<file path="src/rtl/cpu_pkg.sv">
// Shared MIPS core definitions used by the pipeline-stage registers:
// exception code width, the "no exception" code, the handler PC and the stage payload.
package cpu_pkg;

  localparam int WORD_W = 32;
  localparam int EXC_W  = 5;

  localparam logic [EXC_W-1:0]  EXC_NONE   = '0;
  localparam logic [WORD_W-1:0] HANDLER_PC = 32'h0000_4180;

  typedef struct packed {
    logic [WORD_W-1:0] instr;
    logic [WORD_W-1:0] pc;
    logic [EXC_W-1:0]  excode;
    logic              bd;
  } stage_payload_t;

  // Bubble entry: carries a PC for EPC bookkeeping but never raises an exception.
  function automatic stage_payload_t make_bubble(input logic [WORD_W-1:0] pc,
                                                 input logic              bd);
    stage_payload_t p;
    p.instr  = '0;
    p.pc     = pc;
    p.excode = EXC_NONE;
    p.bd     = bd;
    return p;
  endfunction

endpackage

</file>
<file path="src/rtl/pipe_skid_buf.sv">
// One-entry skid buffer for pipe_stage_reg: holds the entry that arrives while
// the output register is stalled, and drives a registered upstream ready.
module pipe_skid_buf #(
  parameter int W = 1
) (
  input  logic         clk,
  input  logic         reset,
  input  logic         discard,
  input  logic         push,
  input  logic         pop,
  input  logic [W-1:0] in_data,
  output logic [W-1:0] skid_data,
  output logic         skid_full,
  output logic         in_ready
);

  logic [W-1:0] data_q, data_d;
  logic         full_q, full_d;
  logic         ready_q, ready_d;

  always_comb begin
    // NOTE: every always_comb output gets a default first, so no path leaves it unassigned and no latch is inferred.
    data_d = data_q;
    full_d = full_q;
    if (discard) begin
      full_d = 1'b0;
    end else if (push) begin
      data_d = in_data;
      full_d = 1'b1;
    end else if (pop) begin
      full_d = 1'b0;
    end
    // Ready is a flop copy of "skid will be empty", so upstream sees no combinational stall path.
    ready_d = !full_d;
  end

  always_ff @(posedge clk) begin
    // NOTE: state flops use non-blocking assignments so every flop samples the pre-edge values.
    if (reset) begin
      data_q  <= '0;
      full_q  <= 1'b0;
      ready_q <= 1'b1;
    end else begin
      data_q  <= data_d;
      full_q  <= full_d;
      ready_q <= ready_d;
    end
  end

  assign skid_data = data_q;
  assign skid_full = full_q;
  assign in_ready  = ready_q;

endmodule

</file>
<file path="src/rtl/pipe_stage_reg.sv">
// Inter-stage pipeline register with valid/ready handshake, optional skid buffer,
// flush/exception bubbles. Define PIPE_STAGE_PERF_EN to add stall/bubble counters.
module pipe_stage_reg #(
  parameter int                INSTR_W    = 32,
  parameter int                PC_W       = 32,
  parameter int                EXC_W      = cpu_pkg::EXC_W,
  parameter logic [PC_W-1:0]   HANDLER_PC = cpu_pkg::HANDLER_PC,
  parameter bit                SKID_EN    = 1'b1
) (
  input  logic               clk,
  input  logic               reset,
  input  logic               in_valid,
  output logic               in_ready,
  input  logic [INSTR_W-1:0] in_instr,
  input  logic [PC_W-1:0]    in_pc,
  input  logic [EXC_W-1:0]   in_excode,
  input  logic               in_bd,
  output logic               out_valid,
  input  logic               out_ready,
  output logic [INSTR_W-1:0] out_instr,
  output logic [PC_W-1:0]    out_pc,
  output logic [EXC_W-1:0]   out_excode,
  output logic               out_bd,
  input  logic               flush,
  input  logic               req
`ifdef PIPE_STAGE_PERF_EN
  ,
  output logic [31:0]        perf_stall_cnt,
  output logic [31:0]        perf_bubble_cnt
`endif
);

  import cpu_pkg::*;

  localparam int PW = INSTR_W + PC_W + EXC_W + 1;

  logic [INSTR_W-1:0] instr_q, instr_d;
  logic [PC_W-1:0]    pc_q, pc_d;
  logic [EXC_W-1:0]   excode_q, excode_d;
  logic               bd_q, bd_d;
  logic               valid_q, valid_d;

  logic [PW-1:0]      in_data;
  logic [PW-1:0]      skid_data;
  logic [INSTR_W-1:0] skid_instr;
  logic [PC_W-1:0]    skid_pc;
  logic [EXC_W-1:0]   skid_excode;
  logic               skid_bd;
  logic               skid_full;
  logic               skid_in_ready;
  logic               skid_push, skid_pop, skid_discard;

  logic               base_ready;
  logic               accept;
  logic               out_load_en;

  assign in_data = {in_instr, in_pc, in_excode, in_bd};
  assign {skid_instr, skid_pc, skid_excode, skid_bd} = skid_data;

  generate
    if (SKID_EN) begin : g_skid
      pipe_skid_buf #(
        .W (PW)
      ) u_skid (
        .clk       (clk),
        .reset     (reset),
        .discard   (skid_discard),
        .push      (skid_push),
        .pop       (skid_pop),
        .in_data   (in_data),
        .skid_data (skid_data),
        .skid_full (skid_full),
        .in_ready  (skid_in_ready)
      );
    end else begin : g_no_skid
      assign skid_data     = '0;
      assign skid_full     = 1'b0;
      assign skid_in_ready = 1'b1;
    end
  endgenerate

  // Redirects own this cycle: nothing from upstream may slip in behind them.
  always_comb begin
    if (SKID_EN) base_ready = skid_in_ready;
    else         base_ready = out_ready || !valid_q;
    in_ready = base_ready && !req && !flush;
  end

  assign accept      = in_valid && in_ready;
  assign out_load_en = !valid_q || out_ready;

  always_comb begin
    instr_d      = instr_q;
    pc_d         = pc_q;
    excode_d     = excode_q;
    bd_d         = bd_q;
    valid_d      = valid_q;
    skid_push    = 1'b0;
    skid_pop     = 1'b0;
    skid_discard = req || flush;

    if (req) begin
      instr_d  = '0;
      pc_d     = HANDLER_PC;
      excode_d = EXC_W'(EXC_NONE);
      bd_d     = 1'b0;
      valid_d  = 1'b0;
    end else if (flush) begin
      // The bubble keeps the PC of the oldest entry that has not yet reached OUT.
      instr_d  = '0;
      excode_d = EXC_W'(EXC_NONE);
      valid_d  = 1'b0;
      pc_d     = skid_full ? skid_pc : in_pc;
      bd_d     = skid_full ? skid_bd : in_bd;
    end else if (out_load_en) begin
      if (skid_full) begin
        instr_d   = skid_instr;
        pc_d      = skid_pc;
        excode_d  = skid_excode;
        bd_d      = skid_bd;
        valid_d   = 1'b1;
        skid_pop  = 1'b1;
        skid_push = accept;
      end else if (accept) begin
        instr_d  = in_instr;
        pc_d     = in_pc;
        excode_d = in_excode;
        bd_d     = in_bd;
        valid_d  = 1'b1;
      end else begin
        valid_d = 1'b0;
      end
    end else begin
      skid_push = accept;
    end
  end

  always_ff @(posedge clk) begin
    if (reset) begin
      // NOTE: payload flops are reset along with valid so no X ever reaches downstream muxes or EPC.
      instr_q  <= '0;
      pc_q     <= '0;
      excode_q <= '0;
      bd_q     <= 1'b0;
      valid_q  <= 1'b0;
    end else begin
      instr_q  <= instr_d;
      pc_q     <= pc_d;
      excode_q <= excode_d;
      bd_q     <= bd_d;
      valid_q  <= valid_d;
    end
  end

  assign out_valid  = valid_q;
  assign out_instr  = instr_q;
  assign out_pc     = pc_q;
  assign out_excode = excode_q;
  assign out_bd     = bd_q;

`ifdef PIPE_STAGE_PERF_EN
  logic [31:0] stall_cnt_q, stall_cnt_d;
  logic [31:0] bubble_cnt_q, bubble_cnt_d;

  // Saturating counters: a wrapped count would read as "no stalls".
  always_comb begin
    stall_cnt_d  = stall_cnt_q;
    bubble_cnt_d = bubble_cnt_q;
    if (valid_q && !out_ready && (stall_cnt_q != '1)) stall_cnt_d = stall_cnt_q + 32'd1;
    if ((req || flush) && (bubble_cnt_q != '1))       bubble_cnt_d = bubble_cnt_q + 32'd1;
  end

  always_ff @(posedge clk) begin
    if (reset) begin
      stall_cnt_q  <= '0;
      bubble_cnt_q <= '0;
    end else begin
      stall_cnt_q  <= stall_cnt_d;
      bubble_cnt_q <= bubble_cnt_d;
    end
  end

  assign perf_stall_cnt  = stall_cnt_q;
  assign perf_bubble_cnt = bubble_cnt_q;
`endif

endmodule

</file>
<file path="config.mk">
export PLATFORM = asap7
export DESIGN_NAME = pipe_stage_reg
export DESIGN_NICKNAME = d
export VERILOG_FILES = /design/src/rtl/cpu_pkg.sv /design/src/rtl/pipe_skid_buf.sv /design/src/rtl/pipe_stage_reg.sv
export SDC_FILE = /design/constraint.sdc
export NUM_CORES = 1
export LEC_CHECK = 0
export ABC_CLOCK_PERIOD_IN_PS = 610
export BUFFER_PORTS_ARGS = -buffer_cell BUFx4_ASAP7_75t_R
export CAP_MARGIN = 20
export CORE_ASPECT_RATIO = 1.4
export CORE_MARGIN = 1
export CORE_UTILIZATION = 31
export CORNER = TC
export CTS_BUF_LIST = BUFx4_ASAP7_75t_R
export CTS_CLUSTER_SIZE = 12
export DETAILED_ROUTE_END_ITERATION = 10
export HOLD_SLACK_MARGIN = 8.0
export PLACE_DENSITY = 0.49
export SLEW_MARGIN = 20
export SYNTH_ARGS = -nofsm -noshare
export SYNTH_HDL_FRONTEND = slang
export SYNTH_SLANG_ARGS = --single-unit
</file>
<file path="constraint.sdc">
# times in ps, capacitances in fF
create_clock -name clk -period 610 [get_ports clk]
set_input_delay 122 -clock clk [delete_from_list [all_inputs] [get_ports clk]]
set_output_delay 122 -clock clk [all_outputs]
set_load 2 [all_outputs]
</file>
==> metrics.md, run 1 <==
| Metric | Value |
|---|---|
| FP Rows | 79 |
| Area leader, netlist | DFFHQNx1 |
| Max Clk Rate | 2350 MHz |
| Final Max Tran Viols | 0 |
| CTS max path bufs | 2 |
| IO buf count | roughly 150 |
| Crit end category | register |
| Chip width | 17.3 µm |
| Largest net degree at the start of global routing | ~70 |
| DR pass1 iterations | 3 |
| M4 WL | 136 µm |
| DR DRC count | 0 |
| Share of layout cells above drive strength 1 | a little over a third |
| RSZ-0062 raised after global routing | no |
| Avg Synthesized Cell Area | 0.127 µm² |
| Vias in the first global route | 6,979 |
| Area of the die | between 400 and 500 µm² |
| Count leader, synth | DFFHQNx1 |
| Vias | 7,291 |
| Via density | 6.79 |
| Post-CTS Resized | 0 |
| CTS tree | done |
| Routed len/inst | 2.28 µm |
| CTS Buf Count | 17 |
| Post-synthesis cell area | 102 µm² |
| Hold buffers post-CTS | 0 |
| GP Congestion | 0.528 |
| Worst-path clk slew | 24 ps |
| Top cells by count, synth | 143 x DFFHQNx1, 105 x NAND2x1, 78 x NOR2x1 |
| Max-Cap Viols | 0 |
| Initial core utilization | roughly 31% |
| Fraction of registers with async set/reset | 0% |
| Nets | 979 |
| Final min period | between 400 and 500 ps |
| VDD IR max | 1.25 mV |
| Crit path launch type | register |
| CP required | 674 ps |
| Setup CP Type | reg -> reg |
| Main flop type after synthesis | DFFHQNx1 |
| Synth Instances | 803 |
| PwrDens | roughly 4300 nW/µm² |
| Postcts setup bufs | 0 |
| Final Cycle Share | ~70% |
| First-pass GRT wire length | approximately 3.8 mm |
| Critical Path AT | 489 ps |
| Area post-placement | 116 µm² |
| Synth top area share | between 40% and 50% |
| Antenna cells | 0 |
| Setup Viol. Count Final | 0 |
| H-tree depth | 4 |
| Final HPWL DP | 1.54 mm |
| Mapped Nets | slightly below 900 |
| Setup TNS | 0 ps |
| Worst min path class | reg -> reg |
| Final hold vios | 0 |
| Slew margin rel. | 20.7% |
| Aggregate global-route resource usage | under 10% |
| Io pins | 148 |
| Worst Tran Pin Value | 254 ps |
| DR WL M3 | 1.15 mm |
| Yosys warning count | 1 |
| Skew final | 5.14 ps |
| Wire length on M2 | roughly 1.0 mm |
| Clk Tree Root Cell | BUFx4 |
| Post-Route WL | about 2.5 mm |
| Seq cells post-synth | ~140 |
| Final Cell Area | 118 µm² |
| Die H | 23.4 µm |
| Post-synth cell types | 22 |
| Register area share after synthesis | between 40% and 50% |
| CP max FO | 58 |
| P&R area growth vs syn | 16.6% |
| Post-route ant nets | 0 |
| Leak Pwr | between 100 and 150 nW |
| Synth top area cells | DFFHQNx1 41%, NAND2x1 9.0%, OA211x2 8.3% |
| Clock sink count | roughly 140 |
| Core area | 325 µm² |
| Worst-Skew Late Latency | 77 ps |
| Gr ovfl total | 0 |
| Status | completed |
| 1st-iter DRT viols | about 190 |
## metrics by stage
step | utilization (%) | power [mW] | setup WS (ps) | instances | hold slack, ps
2_1_floorplan | - | 0.327 | 278 | 803 | 58.7
3_3_place_gp | 35.6 | 0.351 | 152 | 1042 | 64.6
3_5_place_dp | 35.6 | 0.351 | 152 | 1042 | 64.4
4_1_cts | 36.5 | 0.516 | 213 | 1074 | 64.6
5_1_grt | 36.5 | 0.527 | 174 | 1074 | 65.2
6_report | 36.5 | 0.508 | 184 | 1074 | 62.5
## worst paths after layout
check,start,to,slack [ps],depth (start not counted)
setup / recovery,g_skid.u_skid.skid_full,g_skid.u_skid.skid_data[24],184,5
hold / removal,out_pc[7],out_pc[7],62,1
setup reg to reg,g_skid.u_skid.skid_full,g_skid.u_skid.skid_data[24],184,5
hold reg to reg,out_pc[7],out_pc[7],62,1
## layer usage
metal / share of wire [%] / global-route usage, % / up-vias
M7: 0 / 0 / -
M6: 0 / 0 / 0
M5: 5.3 / 3.52 / 4
M4: 5.6 / 2.18 / 90
M3: 47 / 14.2 / 302
M2: 42 / 16.4 / 3967
M1: - / - / 2928
## placed cells by master, fill, tap and decap left out
master	n
INVx2	8
OR3x1	33
NOR3x1	1
INVx3	2
AO21x1	54
AOI221x1	3
BUFx4	170
AND4x1	37
DFFHQNx1	142
NAND2x1	105
MAJx2	1
DFFHQNx3	1
NOR2x1	78
OAI21x1	33
BUFx10	1
BUFx3	8
OA21x2	33
INVx1	75
OR2x2	3
OR4x1	30
INVx4	1
AO21x2	21
OA211x2	72
AND2x2	1
BUFx6f	3
## worst max-delay path, stage by stage (launching register included)
cell and delay (ps):
DFFHQNx3 127, OA21x2 40, OR3x1 83, BUFx10 60, NAND2x1 27, OA211x2 31
## registers in the layout, summed over array words and instances, names as in the netlist
name / count
out_bd: 1
out_pc: 32
out_valid: 1
out_excode: 5
g_skid.u_skid.skid_data: 70
out_instr: 32
g_skid.u_skid.in_ready: 1
g_skid.u_skid.skid_full: 1
## report_power, final
group	switching (mW)	internal [mW]
combinational	0.0280	0.0277
sequential	0.00223	0.280
clock	0.0994	0.0710
total	0.130	0.379
## area by class of cell
class                      instances  area (µm²)
inverter                          77        3.41
tap                              158        4.61
fill                            1633         206
sequential                       143        41.7
clock buffer                      23        2.35
timing repair buffer             159        16.3
clock inverter                     9       0.569
multi-input combinational        505        49.5
## kinds of logic (layout without fill, tap and decap cells)
| group | after synthesis | in the layout | share of synthesized area [%] |
|---|---|---|---|
| flops | 143 | 143 | 41.0 |
| fa+ha+maj | 1 | 1 | 0.129 |
| buf+inv | 155 | 268 | 10.3 |
| compound gates | 216 | 216 | 22.7 |
| simple gates | 288 | 288 | 25.8 |
(Power assumes the default switching activity.)
==> run 2: changes to the inputs <==
ABC_CLOCK_PERIOD_IN_PS = 435   (was 610)
clock period = 435 ps   (was 610 ps; I/O delays follow)
==> run 2 against run 1 <==
  * Worst setup slack lost 92 ps
  * Clock skew is essentially flat
  * Critical path depth did not move
  * Hold slack got worse by 18 ps
  * Non-clock buffer count is 6 higher
  * Flip-flop and latch count did not move
  * Register-to-register slack lost 92 ps
  * Final area is 0.39% higher
  * Via count up 1.0%
  * Count of clock-buffer cells in the layout down 4
  * Sequential share of layout area fell by 0.14 points
==> metrics.md, run 2 (synthesis gave the netlist of run 1 again) <==
| Metric | Value |
|---|---|
| Status | completed |
| VDD IR max | 1.84 mV |
| Area of the die | 405 µm² |
| Area post-placement | 116 µm² |
| Max reg flops | 70 |
| Hold buffers post-CTS | 0 |
| CTS tree | done |
| Initial core utilization | 31.3% |
| Final Hold Slack | 44.7 ps |
| Most frequent cells in the layout | 166 x BUFx4, 142 x DFFHQNx1, 105 x NAND2x1, 78 x NOR2x1, 75 x INVx1 |
| Largest stage delay on the critical path | 92 ps |
| Routed len/inst | 2.21 µm |
| RSZ-0062 raised after global routing | no |
| # fillers | ~1.6k |
| Postcts setup bufs | 0 |
| CP max FO | 21 |
| Chip width | around 17 µm |
| Worst-Skew Late Latency | 77 ps |
| Final min period | between 300 and 400 ps |
| Setup Viol. Count Final | 0 |
| Post-route ant nets | 0 |
| CP required | 499 ps |
| Max Clk Rate | a little under 3000 MHz |
| WP buf/inv | 2 |
| Most frequent CP cell | AO21x2 |
| Vias in the first global route | 6,982 |
| Total power | 0.709 mW |
| P&R area growth vs syn | 17.0% |
| Setup TNS | 0 ps |
| Leak Pwr | roughly 110 nW |
| Final Cycle Share | about four fifths |
| First-pass GRT wire length | 3.67 mm |
| Core area | ~320 µm² |
| Reg area | 41.7 µm² |
| CTS Buf Count | 17 |
| Clk Tree Root Cell | BUFx4 |
| Most common cell after layout, fill and taps aside | BUFx4 |
| Post-Route WL | 2.39 mm |
| FP Rows | 79 |
| Vias | approximately 7.4k |
| CTS max path bufs | 2 |
| Final Util | 36.6% |
| 1st-iter DRT viols | approximately 70 |
| Antenna cells | 0 |
| Worst path cell trace | INVx1, AO21x2, NAND2x1, BUFx6f, AO21x2 |
| Crit end category | register |
| Delay-heaviest family, CP | buffers and inverters |
| Critical Path AT | 407 ps |
| Largest net degree at the start of global routing | 57 |
| Die H | between 20 and 25 µm |
| Final hold vios | 0 |
| Final Cell Area | 119 µm² |
| Final Max Tran Viols | 0 |
| H-tree depth | 4 |
| IO buf count | 147 |
| Gr ovfl total | 0 |
| Worst Tran Pin Value | ~190 ps |
| Worst min path class | in -> reg |
| Max-Cap Viols | 0 |
| Io pins | around 150 |
| Crit path launch type | register |
| Final HPWL DP | around 1.5 mm |
| Nets | 985 |
| Clock sink count | 143 |
| GP Congestion | 0.527 |
| Via density | 6.82 |
| Slowest cell on crit path | DFFHQNx3 |
| Aggregate global-route resource usage | under 10% |
| DR pass1 iterations | 4 |
| Slew margin rel. | 41.3% |
| Multi-input logic area | 49.5 µm² |
| DR DRC count | 0 |
| Skew final | 5.12 ps |
| PwrDens | 5960 nW/µm² |
| Worst-path clk slew | roughly 24 ps |
| Share of layout cells above drive strength 1 | a little over a third |
| Setup CP Type | reg -> reg |
| Post-CTS Resized | 0 |
[run 2: changes by cell type in the layout (fill, tap and decap cells not counted), sizes merged]
| cell | change |
|---|---|
| BUF | +2 |
| INV | +4 |
[run 2: path summary, 6_finish.rpt]
check / cells past startpoint / from / endpoint / slack, ps
max: 5 / g_skid.u_skid.skid_full / out_instr[26] / 92
min reg2reg: 1 / out_pc[14] / out_pc[14] / 62
max reg2reg: 5 / g_skid.u_skid.skid_full / out_instr[26] / 92
min: 3 / in_pc[14] / out_pc[14] / 45
[run 2: worst register-to-register path: stages, from the launching register on]
cell,delay (ps)
DFFHQNx3,92
INVx1,48
AO21x2,40
NAND2x1,69
BUFx6f,49
AO21x2,31
[run 2: final cells by class]
cell class | count | share of cell area, %
multi-input cells | 505 | 41.6
flip-flops and latches | 143 | 35.1
clock buffers | 19 | 1.63
well taps | 158 | 3.87
inverters | 77 | 2.87
clock inverters | 13 | 0.772
repair buffers | 165 | 14.2
[run 2: per-stage QoR]
step | std cells | setup WS [ps]
2_1_floorplan | 803 | 138
3_3_place_gp | 1048 | 83.0
3_5_place_dp | 1048 | 81.3
4_1_cts | 1080 | 91.0
5_1_grt | 1080 | 75.7
6_report | 1080 | 92.3
[run 2: power breakdown]
group          internal, mW  switching (mW)
registers             0.392         0.00303
clock network        0.0881           0.147
logic                0.0395          0.0395
[run 2: layer usage]
layer / up-vias / track usage, % / routed length (µm) / share of wire, %
M7: - / 0 / 0 / 0
M1: 2940 / - / - / -
M4: 90 / 2.84 / 178 / 7.5
M5: 2 / 3.16 / 114 / 4.8
M6: 0 / 0 / 0 / 0
M2: 3991 / 15.8 / 999 / 42
M3: 344 / 13.5 / 1100 / 46
==> run 3: changes to the inputs <==
ABC_CLOCK_PERIOD_IN_PS = 358   (was 435)
clock period = 358 ps   (was 435 ps; I/O delays follow)
==> run 3 against run 2 <==
  * Clock power grew 21%
  * Cell count about the same
  * Die area unchanged
  * Critical path type unchanged
==> metrics.md, run 3 (synthesis gave the netlist of run 1 again) <==
| Metric | Value |
|---|---|
| IO buf count | between 100 and 150 |
| 1st-iter DRT viols | 92 |
| Setup CP Type | reg -> reg |
| VDD IR max | about 2 mV |
| Pint | around 0.64 mW |
| Non-Filler Instances | 1,081 |
| Clock sink count | 143 |
| Share of layout cells above drive strength 1 | between 30% and 40% |
| DR DRC count | 0 |
| Final Max Tran Viols | 0 |
| Gr ovfl total | 0 |
| Crit path launch type | register |
| Final Cycle Share | roughly 86% |
| First-pass GRT wire length | 3.76 mm |
| Post-route ant nets | 0 |
| Io pins | 148 |
| Worst path cell trace | OR3x1, OR3x1, BUFx10, NAND2x1, OA211x2 |
| Largest stage delay on the critical path | around 58 ps |
| P&R area growth vs syn | 17.7% |
| Clk Tree Root Cell | BUFx4 |
| Status | completed |
| Nets | 987 |
| Routed len/inst | 2.24 µm |
| Critical Path AT | approximately 370 ps |
| CTS Buf Count | 17 |
| PwrDens | 7220 nW/µm² |
| Vias in the first global route | between 6k and 7k |
| Aggregate global-route resource usage | 7.32% |
| Antenna cells | 0 |
| Worst-path clk slew | about 24 ps |
| Core area | about 320 µm² |
| Post-Route WL | 2.43 mm |
| CTS tree | done |
| Slew margin rel. | a little under half |
| Most frequent cells in the layout | 169 x BUFx4, 142 x DFFHQNx1, 105 x NAND2x1, 78 x NOR2x1, 75 x INVx1 |
| Area of the die | 405 µm² |
| Clock network fraction of total power | 33.0% |
| Max-Cap Viols | 0 |
| Postcts setup bufs | 0 |
| Initial core utilization | 31.3% |
| Post-CTS Resized | 0 |
| Setup Viol. Count Final | 0 |
| Slowest cell on crit path | DFFHQNx1 |
| Die H | 23.4 µm |
| Most frequent CP cell | OR3x1 |
| Max Clk Rate | 3250 MHz |
| FP Rows | just under 80 |
| CP max FO | between 70 and 80 |
| Switching portion of total power | between 20% and 30% |
| GP Congestion | 0.524 |
| Chip width | 17.3 µm |
| Max reg flops | 70 |
| Flop pwr share | 55.6% |
| Final Util | 36.8% |
| Final hold vios | 0 |
| Leak Pwr | 116 nW |
| Most common cell after layout, fill and taps aside | BUFx4 |
| H-tree depth | 4 |
| Skew final | 4.27 ps |
| Final min period | between 300 and 400 ps |
| CP required | between 400 and 500 ps |
| Hold buffers post-CTS | 0 |
| Combinational fraction of design power | a little under an eighth |
| Largest net degree at the start of global routing | 79 |
| Vias | 7,389 |
| CTS max path bufs | 2 |
| Worst Tran Pin Value | ~170 ps |
| Placed Instances | around 1.1k |
| RSZ-0062 raised after global routing | no |
| Switching pwr | 0.221 mW |
| Setup TNS | 0 ps |
| DR pass1 iterations | 3 |
| Via density | 6.84 |
| Crit end category | register |
| Worst min path class | in -> reg |
| Final HPWL DP | 1.54 mm |
| Worst-Skew Late Latency | 76 ps |
==> run 3: cell count changes in the layout (fill, tap and decap cells not counted), sizes merged <==
cell / previous run / this run
INV: 90 / 86
BUF: 184 / 189
==> run 3: stage by stage <==
step / hold WS, ps / power (mW) / setup slack [ps] / instance area, µm²
2_1_floorplan: 58.7 / 0.557 / 76.5 / 102
3_3_place_gp: 61.5 / 0.600 / 39.3 / 117
3_5_place_dp: 60.3 / 0.600 / 39.3 / 117
4_1_cts: 25.1 / 0.874 / 60.7 / 120
5_1_grt: 23.5 / 0.893 / 53.9 / 120
6_report: 30.9 / 0.864 / 50.4 / 120
==> run 3: critical path, delay by kind of cell, from the launching register on <==
family | cells | cell delay (ps)
simple gates | 3 | 121
flops | 1 | 58
buf+inv | 1 | 40
compound gates | 1 | 31
==> run 3: final timing paths <==
kind / from / cells past startpoint / slack, ps / endpoint
max: g_skid.u_skid.in_ready / 5 / 50 / g_skid.u_skid.skid_data[57]
min: in_pc[8] / 3 / 31 / out_pc[8]
max reg2reg: g_skid.u_skid.in_ready / 5 / 50 / g_skid.u_skid.skid_data[57]
min reg2reg: out_pc[7] / 1 / 62 / out_pc[7]
==> run 3: final cells by class <==
type	count	area, µm²
clock inverters	9	0.569
inverters	77	3.41
multi-input cells	505	49.5
well taps	158	4.61
fillers	1604	205
repair buffers	167	17.6
flip-flops and latches	143	41.7
clock buffers	22	2.25
==> run 3: layer usage <==
metal | routed length (µm) | global-route usage [%] | vias to the layer above
M3 | 1140 | 13.9 | 340
M7 | 0 | 0 | -
M2 | 1020 | 16.7 | 4026
M4 | 163 | 2.44 | 80
M5 | 109 | 2.89 | 0
M1 | - | - | 2943
M6 | 0 | 0 | 0
==> run 3: power by group through the flow <==
stage / combinational, mW / clock [mW] / sequential, mW
3_5_place_dp: 0.0994 / 0 / 0.501
2_1_floorplan: 0.0573 / 0 / 0.500
5_1_grt: 0.103 / 0.309 / 0.481
4_1_cts: 0.0996 / 0.294 / 0.480
6_report: 0.0978 / 0.285 / 0.480
3_3_place_gp: 0.0995 / 0 / 0.501
